==> config.mk <==
export PLATFORM = asap7
export DESIGN_NAME = tnn_stream_classifier
export DESIGN_NICKNAME = d
export VERILOG_FILES = /design/src/rtl/tnn_stream_classifier.sv
export SDC_FILE = /design/constraint.sdc
export NUM_CORES = 1
export LEC_CHECK = 0
export ABC_CLOCK_PERIOD_IN_PS = 360
export BUFFER_PORTS_ARGS = -buffer_cell BUFx4_ASAP7_75t_R
export CELL_PAD_IN_SITES_DETAIL_PLACEMENT = 1
export CELL_PAD_IN_SITES_GLOBAL_PLACEMENT = 1
export CORE_UTILIZATION = 47
export CORNER = TC
export CTS_BUF_LIST = BUFx4_ASAP7_75t_R BUFx8_ASAP7_75t_R BUFx16f_ASAP7_75t_R
export DETAILED_ROUTE_END_ITERATION = 6
export GPL_ROUTABILITY_DRIVEN = 0
export PLACE_DENSITY_LB_ADDON = 0.1
export SYNTH_ARGS = -nofsm -noshare
export SYNTH_HDL_FRONTEND = slang
export SYNTH_SLANG_ARGS = --single-unit
==> constraint.sdc <==
# times in ps, capacitances in fF
create_clock -name clk -period 360 [get_ports clk]
set_input_delay 72 -clock clk [delete_from_list [all_inputs] [get_ports clk]]
set_output_delay 72 -clock clk [all_outputs]
set_load 1 [all_outputs]
==> src/rtl/tnn_stream_classifier.sv <==
// Streaming ternary-weight classifier: one feature per beat feeds a hidden layer
// of ternary neurons, then a ternary output neuron; result is held until consumed.
// state | meaning
// ACCUM | accepting features, accumulating per-neuron weighted sums
// EVAL  | thresholding hidden neurons and output neuron, clearing accumulators
// DONE  | result presented on out_*, waiting for out_ready
module tnn_stream_classifier #(
    parameter int                        N_FEAT = 7,
    parameter int                        IN_W   = 2,
    parameter int                        N_HID  = 2,
    parameter logic [2*N_FEAT*N_HID-1:0] W_HID  = {14'h3FFF, 14'h1555},
    parameter logic [16*N_HID-1:0]       T_HID  = {16'hFFFD, 16'h0006},
    parameter logic [2*N_HID-1:0]        W_OUT  = 4'b1101,
    parameter logic [15:0]               T_OUT  = 16'h0001
) (
    input  logic             clk,
    input  logic             rst_n,
    input  logic             flush,
    input  logic             in_valid,
    output logic             in_ready,
    input  logic [IN_W-1:0]  in_data,
    output logic             out_valid,
    input  logic             out_ready,
    output logic             out_class,
    output logic [N_HID-1:0] out_hidden
);
    localparam int ACC_W = IN_W + $clog2(N_FEAT + 1) + 1;
    localparam int CNT_W = (N_FEAT > 1) ? $clog2(N_FEAT) : 1;

    typedef enum logic [1:0] {ACCUM, EVAL, DONE} state_t;

    state_t                  state_q, state_d;
    logic [CNT_W-1:0]        cnt_q, cnt_d;
    logic signed [ACC_W-1:0] acc_q [N_HID];
    logic signed [ACC_W-1:0] acc_d [N_HID];
    logic                    out_class_q, out_class_d;
    logic [N_HID-1:0]        out_hidden_q, out_hidden_d;

    logic signed [ACC_W-1:0] feat_ext;
    logic [1:0]              w_f;
    logic [N_HID-1:0]        hid_c;
    logic signed [15:0]      acc_ext;
    logic signed [15:0]      osum;

    assign in_ready   = (state_q == ACCUM);
    assign out_valid  = (state_q == DONE);
    assign out_class  = out_class_q;
    assign out_hidden = out_hidden_q;

    // Threshold evaluation is always computed; it is only captured in EVAL.
    always_comb begin
        hid_c   = '0;
        osum    = '0;
        acc_ext = '0;
        for (int h = 0; h < N_HID; h++) begin
            acc_ext  = {{(16 - ACC_W){acc_q[h][ACC_W-1]}}, acc_q[h]};
            hid_c[h] = (acc_ext >= $signed(T_HID[16*h +: 16]));
            if (hid_c[h]) begin
                if (W_OUT[2*h +: 2] == 2'b01)      osum = osum + 16'sd1;
                else if (W_OUT[2*h +: 2] == 2'b11) osum = osum - 16'sd1;
            end
        end
    end

    always_comb begin
        state_d      = state_q;
        cnt_d        = cnt_q;
        acc_d        = acc_q;
        out_class_d  = out_class_q;
        out_hidden_d = out_hidden_q;
        feat_ext     = ACC_W'(in_data);
        w_f          = '0;

        case (state_q)
            ACCUM: begin
                if (in_valid) begin
                    for (int h = 0; h < N_HID; h++) begin
                        w_f = W_HID[2*(h*N_FEAT + int'(cnt_q)) +: 2];
                        if (w_f == 2'b01)      acc_d[h] = acc_q[h] + feat_ext;
                        else if (w_f == 2'b11) acc_d[h] = acc_q[h] - feat_ext;
                    end
                    cnt_d = cnt_q + 1'b1;
                    if (cnt_q == CNT_W'(N_FEAT - 1)) state_d = EVAL;
                end
            end
            EVAL: begin
                out_hidden_d = hid_c;
                out_class_d  = (osum >= $signed(T_OUT));
                for (int h = 0; h < N_HID; h++) acc_d[h] = '0;
                cnt_d   = '0;
                state_d = DONE;
            end
            DONE: begin
                if (out_ready) state_d = ACCUM;
            end
            default: state_d = ACCUM;
        endcase

        // Abort wins over any beat or handshake in the same cycle.
        if (flush) begin
            state_d      = ACCUM;
            cnt_d        = '0;
            out_class_d  = 1'b0;
            out_hidden_d = '0;
            for (int h = 0; h < N_HID; h++) acc_d[h] = '0;
        end
    end

    always_ff @(posedge clk or negedge rst_n) begin
        if (!rst_n) begin
            state_q      <= ACCUM;
            cnt_q        <= '0;
            out_class_q  <= 1'b0;
            out_hidden_q <= '0;
            for (int h = 0; h < N_HID; h++) acc_q[h] <= '0;
        end else begin
            state_q      <= state_d;
            cnt_q        <= cnt_d;
            out_class_q  <= out_class_d;
            out_hidden_q <= out_hidden_d;
            for (int h = 0; h < N_HID; h++) acc_q[h] <= acc_d[h];
        end
    end
endmodule

; Yosys cells after proc, flatten, opt, wreduce, memory -nomap -nowiden
; Index checks and enable logic that the tools add are counted.
; Widths: inputs -> output; s select.
[word_totals]
register_bits = 20
out_inout_bits = 5
word_cells = 58
[op_classes]
add_sub_neg = 7
n_lt_le_gt_ge = 3
n_eq_ne = 12
n_shift = 2
muxes = 21
n_reduce_logical = 7
[op_table]
columns = op, n
row1 = $shiftx 28x5->2 const A, 1
row2 = $shiftx 28x6->2 const A, 1
row3 = $mux 12, 2
row4 = $mux 6, 4
row5 = $pmux 12 s2, 1
row6 = $ge 16x2->1 const B, 1
row7 = $mux 16, 1
row8 = $sub 16x2->16 const B, 1
row9 = $add 6x3->6, 2
row10 = $mux 2, 6
row11 = $sub 6x3->6, 2
row12 = $reduce_and 3->1, 3
row13 = $ne 4x2->1 const B, 2
row14 = $eq 2x1->1 const B, 3
row15 = $eq 2x2->1 const B, 3
row16 = $ge 6x3->1 const B, 1
row17 = $ge 6x4->1 const B, 1
row18 = $mux 3, 2
row19 = $ne 3x2->1 const B, 2
row20 = $pmux 2 s3, 1
row21 = $pmux 3 s2, 1
row22 = $add 3x3->4 const A, 1
row23 = $add 3x1->3 const B, 1
row24 = $eq 3x3->1 const B, 1
row25 = other kinds (6), 8

; Depth between registers and ports, before layout
; Gate-level depths: netlist of the first run.
[depth]
ltp_word = 8
ltp_mapped = 8
mapped_depth_nobuf = 6

; Least setup slack after synthesis of the first run
; OpenSTA, ideal clock, no wires.
[synth_path]
path_type = register to register
start = register cnt_q[0]
end = register acc_q[9] in the netlist's numbering
setup_ps = 27.1
t_arrival_ps = 291.4
slack_ps = 41.5
path_stages_with_launch = 9
synth_period_minus_slack_ps = 318.5
cell_sequence = DFFASRHQNx1 BUFx6f OR3x1 OR3x1 OA211x2 BUFx6f OA211x2 OR3x1 AOI22x1
[synth_via]
elab_chain_cells = 6
[synth_rtl]
columns = item, line
row1 = from (decl), 33  ; logic [CNT_W-1:0] cnt_q, cnt_d;
row2 = from (signal assigned), 118  ; cnt_q <= cnt_d;
row3 = $shiftx 28x5->2 *, 78  ; w_f = W_HID[2*(h*N_FEAT + int'(cnt_q)) +: 2];
row4 = $eq 2x1->1, 79  ; if (w_f == 2'b01) acc_d[h] = acc_q[h] + feat_ext;
row5 = $mux 6, 79
row6 = $mux 12, 76  ; if (in_valid) begin
row7 = $pmux 12 s2, 74  ; case (state_q)
row8 = $mux 12, 100  ; if (flush) begin
row9 = to (decl), 34  ; logic signed [ACC_W-1:0] acc_q [N_HID];
; Every way passes the cells marked *; elsewhere a longest branch is shown, timed or not. The select of a mux whose other input is x is not followed.
; A chain may end at the register's enable or synchronous reset.

; Worst setup path in the final report of the first run
; Ends and elaborated chain as after synthesis.

==> reports/metrics.yaml, run 1 <==
ctsHoldBuffers: 0
n_antenna_cell: 0
fp-row-count: 24
crit_required_ps: 395
cts_buffers: 3
synth_cells: 171
netlist_area_um2: 21.8
ant_nets: 0
clock-root-buffer: "BUFx4"
timing.fmax_mhz: 3030
grtUsageTotal_pct: 8.25
drv_slew: 0
die_x_um: 8.81
tritoncts: "done"
max_cap_violations: 0
dpl.hpwl_um: 372
synth_cell_types: 28
finalNetCount: 205
grt_pass1_wl_um: 815
core_area_um2: 43.7
p_leak_nw: 17.9
critPathMaxFanout: 6
routedWlPerCell_um: 1.98
worstReg2RegEnd: "acc_q[9]"
setup.worst_path.start: "cnt_q[0]"
status: "complete, no violations"
clock_path_buffers: 2
initial_core_util_pct: 49.9
vias: 1703
drtIter0Drc: 41
ys_seq_area_share_pct: 34.8
powerDensity_nw_per_um2: 9160
worst_slack_ps: 30.3
tns_ps: 0
hold_violations: 0
rsz0062_at_grt: "false"
vias_per_cell: 6.95
crit_path_end_kind: "flip-flop"
hp-class: "in2async"
r2r_start: "cnt_q[0]"
setup_viol: 0
max_slew.worst_pin.slew_ps: 135
critPathMostFrequentCell: "OR3x1"
path_class: "reg2reg"
worst_ep_arrival_time_ps: 364
fin_skew_ps: 3.16
areaGrowthSynthToFinish_pct: 14.2
r2r_cells: 6
chipHeight_um: 8.81
cts.sinks: 20
vdd_drop_max_mv: 1.91
hold_ws_ps: 24.1
ctsResizeCount: 0
worstSetupStartpointType: "flip-flop"
cts_setup_buffers: 0
finalCriticalPeriod_ps: 330
port_buffers: 11
cpMaxStageDelayCell: "DFFASRHQNx1"
syn_area_per_cell_um2: 0.128
dr.pass1.iters: 2
drcViolationCount: 0
timing.final.crit_share_pct: 91.6
synth-seq-cells: 20
slew_headroom_pct: 58.0
drive_gt1_share_pct: 24.9
grt_max_degree: 21
path_cells: "OR3x1, OR4x1, AND3x1, OA211x2, OR3x1, AOI22x1"
wl_um: 486
die_area_um2: 77.7
gr-total-overflow: 0
io_pins: 12
clk_latency_ps: 53
clkTransAtPathRegs_ps: 23
post-place-ws_ps: 29.3
htree_num_levels: 1
reg2reg_slack_ps: 30
grt_pass1_vias: 1664
slowest_delay_ps: 83
synth_warnings: 1
-- metrics by stage --
step / cell area [µm²] / total power [mW] / std cells / utilization (%)
global route: 24.9 / 0.237 / 245 / 56.9
global placement: 24.4 / 0.180 / 241 / 55.8
CTS: 24.9 / 0.228 / 245 / 56.9
floorplan: 22.6 / 0.176 / 190 / -
finish: 24.9 / 0.228 / 245 / 56.9
detailed placement: 24.4 / 0.183 / 241 / 55.8
-- worst max path at each step --
stage / depth (start not counted) / slack, ps / endpoint
2_1_floorplan: 8 / 41 / acc_q[9]
4_1_cts: 6 / 31 / acc_q[9]
3_5_place_dp: 6 / 29 / acc_q[9]
5_1_grt: 6 / 24 / acc_q[9]
3_3_place_gp: 6 / 36 / acc_q[9]
6_report: 6 / 30 / acc_q[9]
-- layer usage --
metal | routed length, µm | share of wire, % | track usage, % | vias to the layer above
M1 | - | - | - | 640
M5 | 13 | 2.7 | 2.23 | 0
M3 | 259 | 53 | 17.7 | 87
M6 | 0 | 0 | 0 | 0
M7 | 0 | 0 | 0 | -
M2 | 183 | 38 | 18.6 | 962
M4 | 29 | 6.0 | 1.12 | 14
-- area by class of cell --
cell class	count	area, µm²
sequential	20	7.58
timing repair buffer	16	1.56
multi-input combinational	118	12.2
fill	333	18.8
tap	48	1.40
inverter	19	0.831
tie	20	0.875
clock buffer	4	0.481
-- worst max-delay path, delay by kind of cell (launching register included) --
kind	cells	cell delay (ps)
AND/OR/NAND/NOR	4	171
AO/OA/AOI/OAI	2	57
flip-flops	1	83
-- synthesized netlist by cell type --
library cell	instances	area [µm²]
DFFASRHQNx1	20	7.58
INVx1	19	0.831
AO21x1	17	1.49
OR3x1	12	1.05
AND3x1	11	0.962
OA21x2	11	1.12
OAI21x1	11	1.28
BUFx2	9	0.656
AND2x2	7	0.612
OA211x2	7	0.816
AOI21x1	6	0.700
NAND2x1	6	0.525
OR4x1	6	0.612
NOR2x1	4	0.350
AND4x1	3	0.306
BUFx6f	3	0.437
NOR3x1	3	0.481
OR5x1	3	0.350
AO32x1	2	0.233
AOI22x1	2	0.292
OR2x2	2	0.175
AO22x1	1	0.131
BUFx3	1	0.0875
NAND3x1	1	0.160
OA31x2	1	0.219
OAI22x1	1	0.146
TIEHIx1	1	0.0437
XNOR2x2	1	0.160
-- cell families (layout without fill, tap and decap cells) --
family	count (synthesis)	in the layout	share of synthesized area, %
AND/OR/NAND/NOR	58	58	25.6
XOR/XNOR	1	1	0.735
buffers and inverters	32	39	9.22
AO/OA/AOI/OAI	59	59	29.5
flip-flops	20	20	34.8
other	1	20	0.201
-- power breakdown --
| part | internal, mW | switching [mW] |
|---|---|---|
| clock network | 0.0244 | 0.0207 |
| registers | 0.0677 | 0.0239 |
| logic | 0.0448 | 0.0466 |
-- cell usage in the layout, fill, tap and decap left out, types with 2 or more instances in the layout --
cell type,Yosys,final
DFFASRHQNx1,20,20
TIEHIx1,1,20
INVx1,19,19
AO21x1,17,17
BUFx4,0,14
OR3x1,12,12
OA21x2,11,11
AND3x1,11,11
OAI21x1,11,11
AND2x2,7,7
OA211x2,7,7
NAND2x1,6,6
AOI21x1,6,6
OR4x1,6,6
BUFx3,1,5
NOR2x1,4,4
NOR3x1,3,3
AND4x1,3,3
OR5x1,3,3
OR2x2,2,2
AOI22x1,2,2
AO32x1,2,2
-- sequential cells by signal, indices dropped and copies added (netlist names) --
signal and cells:
acc_ext 6, acc_q 6, cnt_q 3, out_class 1
out_hidden 2, state_q 2
No activity file was read; power rests on OpenSTA's default activity.
==> run 2: changes to the inputs <==
- ABC_AREA: not set -> 1
==> run 2 against run 1 <==
Effect of this change: sequential share of layout area decreased by 1.3 points; sequential cell count unchanged; clock power decreased by 21%; synthesized area increased by 2.6%.
==> reports/metrics.yaml, run 2 <==
n_antenna_cell: 0  # unchanged
yosys.cell_count.top_type: "INVx1"
powerDensity_nw_per_um2: 6410  # -30%
cp.depth: 9  # +3
instances_no_fill: 256  # +4.5%
drt-m2-wl_um: 159  # -13%
routedWlPerCell_um: 1.70  # -14%
drtIter0Drc: 10  # -76%
dpl.cell_count: 253  # +5.0%
timing.final.crit_share_pct: 86.2  # -5.4 points
top_layer_used: "M5"
tns_ps: 0  # unchanged
drive_gt1_share_pct: 24.8  # -0.12 points
fp-row-count: 25  # +4.2%
clock-root-buffer: "BUFx4"
synthTopCellsByArea: "DFFASRHQNx1 34%, OAI21x1 7.8%, INVx1 7.0%"
fin_skew_ps: 2.54  # -0.614 ps
tritoncts: "done"
ys.flop_type: "DFFASRHQNx1"
die_area_um2: 79.2  # +2.0%
htree_num_levels: 1  # unchanged
r2r_cells: 9  # +3
ys_seq_area_share_pct: 33.9  # -0.88 points
finalPower_mw: 0.167  # -27%
synth_top_area_share_pct: 33.9  # -0.88 points
final_core_util_pct: 56.1  # -0.81 points
finalNetCount: 215  # +4.9%
fillCellCount: 353  # +6.0%
drcViolationCount: 0  # unchanged
worstSetupStartpointType: "flip-flop"
dpl.hpwl_um: 362  # -2.8%
synth.top_cells.by_count: "36 x INVx1, 20 x DFFASRHQNx1, 15 x OAI21x1"
clock_path_buffers: 2  # unchanged
crit_path_end_kind: "flip-flop"
grt_pass1_wl_um: 724  # -11%
critPathMaxFanout: 5  # -1
async_reset_ff_share_pct: 100  # unchanged
die_x_um: 8.90  # +1.0%
core_area_um2: 46.3  # +5.8%
max_cap_violations: 0  # unchanged
cts.sinks: 20  # unchanged
initial_core_util_pct: 48.3  # -1.5 points
worst_ep_arrival_time_ps: 347  # -17 ps
max_slew.worst_pin.slew_ps: 81.2  # -53.3 ps
critPathMostFrequentCell: "OAI21x1"
synth_cell_types: 32  # +14%
vias_per_cell: 6.01  # -14%
clkTransAtPathRegs_ps: 22  # about the same
drv_slew: 0  # unchanged
hp-class: "in2async"
finalCriticalPeriod_ps: 310  # -19.3 ps
clk_latency_ps: 52  # about the same
wl_m3_um: 239  # -7.7%
chipHeight_um: 8.90  # +1.0%
wl_um: 435  # -10%
p_leak_nw: 18.6  # +4.0%
setup_viol: 0  # unchanged
port_buffers: 11  # unchanged
path_class: "reg2reg"
slowest_delay_ps: 92  # +9 ps
vias: 1539  # -9.6%
final_common_cell: "INVx1"
crit_family: "simple AND/OR/NAND/NOR gates"
grt_max_degree: 21  # unchanged
rsz0062_at_grt: "false"
worst_slack_ps: 49.7  # +19.3 ps
io_pins: 12  # unchanged
path_buf_inv: 0  # unchanged
slew_headroom_pct: 74.6  # +17 points
synth_warnings: 1  # unchanged
synth-seq-cells: 20  # unchanged
areaGrowthSynthToFinish_pct: 16.1
crit_required_ps: 397  # +2 ps
final_cell_mix: "36 x INVx1, 20 x DFFASRHQNx1, 20 x TIEHIx1"
path_cells: "NOR2x2, NAND2x2, NAND2x1, AOI21x1, NOR2x1, NAND3x2, OAI21x1, AND2x4, OAI21x1"
ant_nets: 0  # unchanged
grtUsageTotal_pct: 7.39  # -0.86 points
synth_cells: 174  # +1.8%
vdd_drop_max_mv: 1.27  # -34%
hold_violations: 0  # unchanged
timing.fmax_mhz: 3220  # +6.2%
gr-total-overflow: 0  # unchanged
dr.pass1.iters: 2  # unchanged
cts_setup_buffers: 0  # unchanged
ctsHoldBuffers: 0  # unchanged
wl_m4_um: 24  # -17%
post-place-ws_ps: 41.5  # +12.2 ps
cpMaxStageDelayCell: "DFFASRHQNx1"
ctsResizeCount: 0  # unchanged
synth_top_cell_by_area: "DFFASRHQNx1"
grt_pass1_vias: 1551  # -6.8%
cts_buffers: 3  # unchanged
status: "complete, no violations"
netlist_area_um2: 22.4  # +2.6%
syn_area_per_cell_um2: 0.129  # +0.84%
[run 2: changes by cell type in the layout (fill, tap and decap cells not counted), moves of 5 or more]
| cell | previous run | this run |
|---|---|---|
| AO21x1 | 17 | 9 |
| INVx1 | 19 | 36 |
| NAND2x1 | 6 | 14 |
| NOR2x1 | 4 | 12 |
| NOR2x2 | 0 | 5 |
| OA211x2 | 7 | 1 |
| OA21x2 | 11 | 5 |
| OR3x1 | 12 | 1 |
| OR4x1 | 6 | 1 |
| XOR2x2 | 0 | 8 |
[run 2: final cells by class]
class	count	area (µm²)	share of cell area (%)
multi-input combinational	113	12.8	49.2
sequential	20	7.58	29.2
inverter	37	1.68	6.45
tap	50	1.46	5.61
timing repair buffer	13	1.30	4.99
tie	20	0.875	3.37
clock buffer	3	0.306	1.18
[run 2: cell families after synthesis]
kind of cell	synth area share (%)
simple gates	25.9
compound gates	23.4
buf+inv	8.79
flops	33.9
xor+xnor	7.23
fa+ha+maj	0.586
other cells	0.195
[run 2: worst register-to-register path, stage delays in order, from the launching register on]
cell	delay, ps
DFFASRHQNx1	92
NOR2x2	36
NAND2x2	28
NAND2x1	15
AOI21x1	19
NOR2x1	29
NAND3x2	24
OAI21x1	18
AND2x4	23
OAI21x1	11
[run 2: through the flow]
stage | instance area, µm² | hold slack, ps
4_1_cts | 26.0 | 22.6
2_1_floorplan | 23.2 | 50.8
3_5_place_dp | 25.7 | 58.2
6_report | 26.0 | 22.8
5_1_grt | 26.0 | 21.8
3_3_place_gp | 25.7 | 57.2
[run 2: worst paths after layout]
kind                               start             to  slack, ps
setup reg to reg                cnt_q[0]      acc_q[11]         50
setup / recovery                cnt_q[0]      acc_q[11]         50
hold reg to reg            out_hidden[0]  out_hidden[0]         57
min in group clk                in_valid     state_q[0]         51
max in group asynchronous          rst_n       cnt_q[2]        319
hold / removal                     rst_n     acc_ext[0]         23
[run 2: layer usage]
| layer | vias to the layer above | global-route usage, % |
|---|---|---|
| M6 | 0 | 0 |
| M4 | 14 | 1.16 |
| M5 | 0 | 2.27 |
| M3 | 59 | 16.7 |
| M7 | - | 0 |
| M1 | 600 | - |
| M2 | 866 | 15.3 |
[run 2: report_power, final]
part	switching (mW)	internal, mW	total, mW
clock	0.0202	0.0152	0.0355
sequential	0.0135	0.0544	0.0678
combinational	0.0366	0.0266	0.0632
==> run 3: changes to the inputs <==
- GPL_TIMING_DRIVEN: not set -> 0
==> run 3 against run 2 <==
Effect of this change: clock skew increased by 0.53 ps; global-route usage fell by 0.097 points; power rose by 4.2%; sequential cell count unchanged; core utilization grew 0.41 points; non-clock buffer count up 1; combinational power increased by 13%.
==> reports/metrics.yaml, run 3 (same netlist as run 2, synthesis figures left out) <==
initial_core_util_pct: 48.3  # unchanged
dpl.hpwl_um: 361  # -0.33%
vias: 1561  # +1.4%
drtIter0Drc: 15  # +5
finalNetCount: 216  # +0.47%
clk_latency_ps: 53  # about the same
status: "complete, no violations"
hold_violations: 0  # unchanged
io_pins: 12  # unchanged
p_sw_share_pct: 42.0  # -0.23 points
core_area_um2: 46.3  # unchanged
ant_nets: 0  # unchanged
final_common_cell: "INVx1"
dr.pass1.iters: 3  # +1
die_x_um: 8.90  # unchanged
r2r_start: "cnt_q[2]"
path_class: "reg2reg"
grtUsageTotal_pct: 7.29  # -0.097 points
areaGrowthSynthToFinish_pct: 16.9
clock-root-buffer: "BUFx4"
routedWlPerCell_um: 1.71  # +0.82%
critPathMaxFanout: 4  # -1
final_cell_mix: "36 x INVx1, 20 x DFFASRHQNx1, 20 x TIEHIx1"
hold_ws_ps: 20.7  # -2.13 ps
timing.final.crit_share_pct: 84.4  # -1.8 points
powerDensity_nw_per_um2: 6630  # +3.4%
seqPwrFrac_pct: 36.6  # -4.1 points
port_buffers: 11  # unchanged
max_slew.worst_pin.slew_ps: 60.5  # -20.7 ps
grt_pass1_wl_um: 706  # -2.5%
clockPowerShare_pct: 22.3  # +1.0 points
reg2reg_slack_ps: 56  # +6 ps
drive_gt1_share_pct: 25.5  # +0.72 points
finalPower_mw: 0.173  # +4.2%
fillCellCount: 351  # -0.57%
rsz0062_at_grt: "false"
combPwrFrac_pct: 41.1  # +3.1 points
finalCriticalPeriod_ps: 304  # -6.35 ps
placedInstanceArea_um2: 25.8  # +0.45%
clock_path_buffers: 2  # unchanged
gr-total-overflow: 0  # unchanged
final_core_util_pct: 56.5  # +0.41 points
drv_slew: 0  # unchanged
tns_ps: 0  # unchanged
r2r_cells: 9  # unchanged
fin_area_um2: 26.2  # +0.73%
crit_path_end_kind: "flip-flop"
p_int_mw: 0.101  # +4.6%
fp-row-count: 25  # unchanged
worst_ep_arrival_time_ps: 340  # -7 ps
worstSetupStartpointType: "flip-flop"
n_antenna_cell: 0  # unchanged
tritoncts: "done"
htree_num_levels: 1  # unchanged
vdd_drop_max_mv: 1.66  # +31%
cts.sinks: 20  # unchanged
timing.fmax_mhz: 3290  # +2.1%
max_cap_violations: 0  # unchanged
clkTransAtPathRegs_ps: 24  # +2 ps
grt_pass1_vias: 1539  # -0.77%
ctsResizeCount: 0  # unchanged
crit_required_ps: 396  # about the same
ctsHoldBuffers: 0  # unchanged
vias_per_cell: 6.05  # +0.64%
chipHeight_um: 8.90  # unchanged
drcViolationCount: 0  # unchanged
cts_buffers: 3  # unchanged
wl_um: 442  # +1.6%
grt_max_degree: 21  # unchanged
hp-class: "in2async"
slew_headroom_pct: 81.1  # +6.5 points
p_leak_nw: 18.8  # +1.1%
cts_setup_buffers: 0  # unchanged
die_area_um2: 79.2  # unchanged
setup_viol: 0  # unchanged
worstReg2RegEnd: "acc_q[11]"
p_switching_mw: 0.0728  # +3.6%
fin_skew_ps: 3.08  # +0.534 ps
## run 3: cell types whose count changed in the layout (fill, tap and decap cells not counted)
cell,change
BUFx3,-2
BUFx6f,+1
INVx3,+1
BUFx2,+2
## run 3: per-stage QoR
stage	std cells	setup slack, ps
global route	258	47.7
detailed placement	254	33.6
CTS	258	56.1
finish	258	56.0
floorplan	193	82.7
global placement	254	39.0
## run 3: final cells by class
class / count / area (µm²) / area share (%)
clock buffer: 3 / 0.306 / 1.17
tap: 50 / 1.46 / 5.57
buffer: 3 / 0.292 / 1.11
tie: 20 / 0.875 / 3.34
multi-input combinational: 113 / 12.8 / 48.9
clock inverter: 1 / 0.0729 / 0.279
timing repair buffer: 11 / 1.12 / 4.29
inverter: 37 / 1.68 / 6.41
sequential: 20 / 7.58 / 29.0
## run 3: metal layers
layer  global-route usage (%)  vias up  wire, µm
M5                       2.49        0        12
M1                          -      604         -
M7                          0        -         0
M2                       14.3      892       164
M4                       1.22       14        19
M3                       16.9       51       246
M6                          0        0         0
## run 3: power groups by stage
stage / sequential [mW] / clock [mW] / combinational, mW
global placement: 0.0645 / 0 / 0.0699
finish: 0.0635 / 0.0386 / 0.0713
global route: 0.0641 / 0.0417 / 0.0745
CTS: 0.0636 / 0.0395 / 0.0715
detailed placement: 0.0650 / 0 / 0.0712
floorplan: 0.0639 / 0 / 0.0615
## run 3: critical path, stage by stage, from the launching register on
cell         delay [ps]
DFFASRHQNx1          78
INVx1                35
NAND2x2              33
NAND2x1              15
AOI21x1              19
NOR2x1               28
NAND3x2              23
OAI21x1              19
AND2x4               23
OAI21x1              11
## run 3: worst max-delay path by stage
stage | endpoint | cells past startpoint | slack [ps] | startpoint
floorplan | acc_q[11] | 9 | 83 | cnt_q[2]
global placement | acc_q[11] | 11 | 39 | in_data[0]
detailed placement | acc_q[11] | 10 | 34 | in_data[0]
CTS | acc_q[11] | 9 | 56 | cnt_q[2]
global route | acc_q[11] | 9 | 48 | cnt_q[2]
finish | acc_q[11] | 9 | 56 | cnt_q[2]
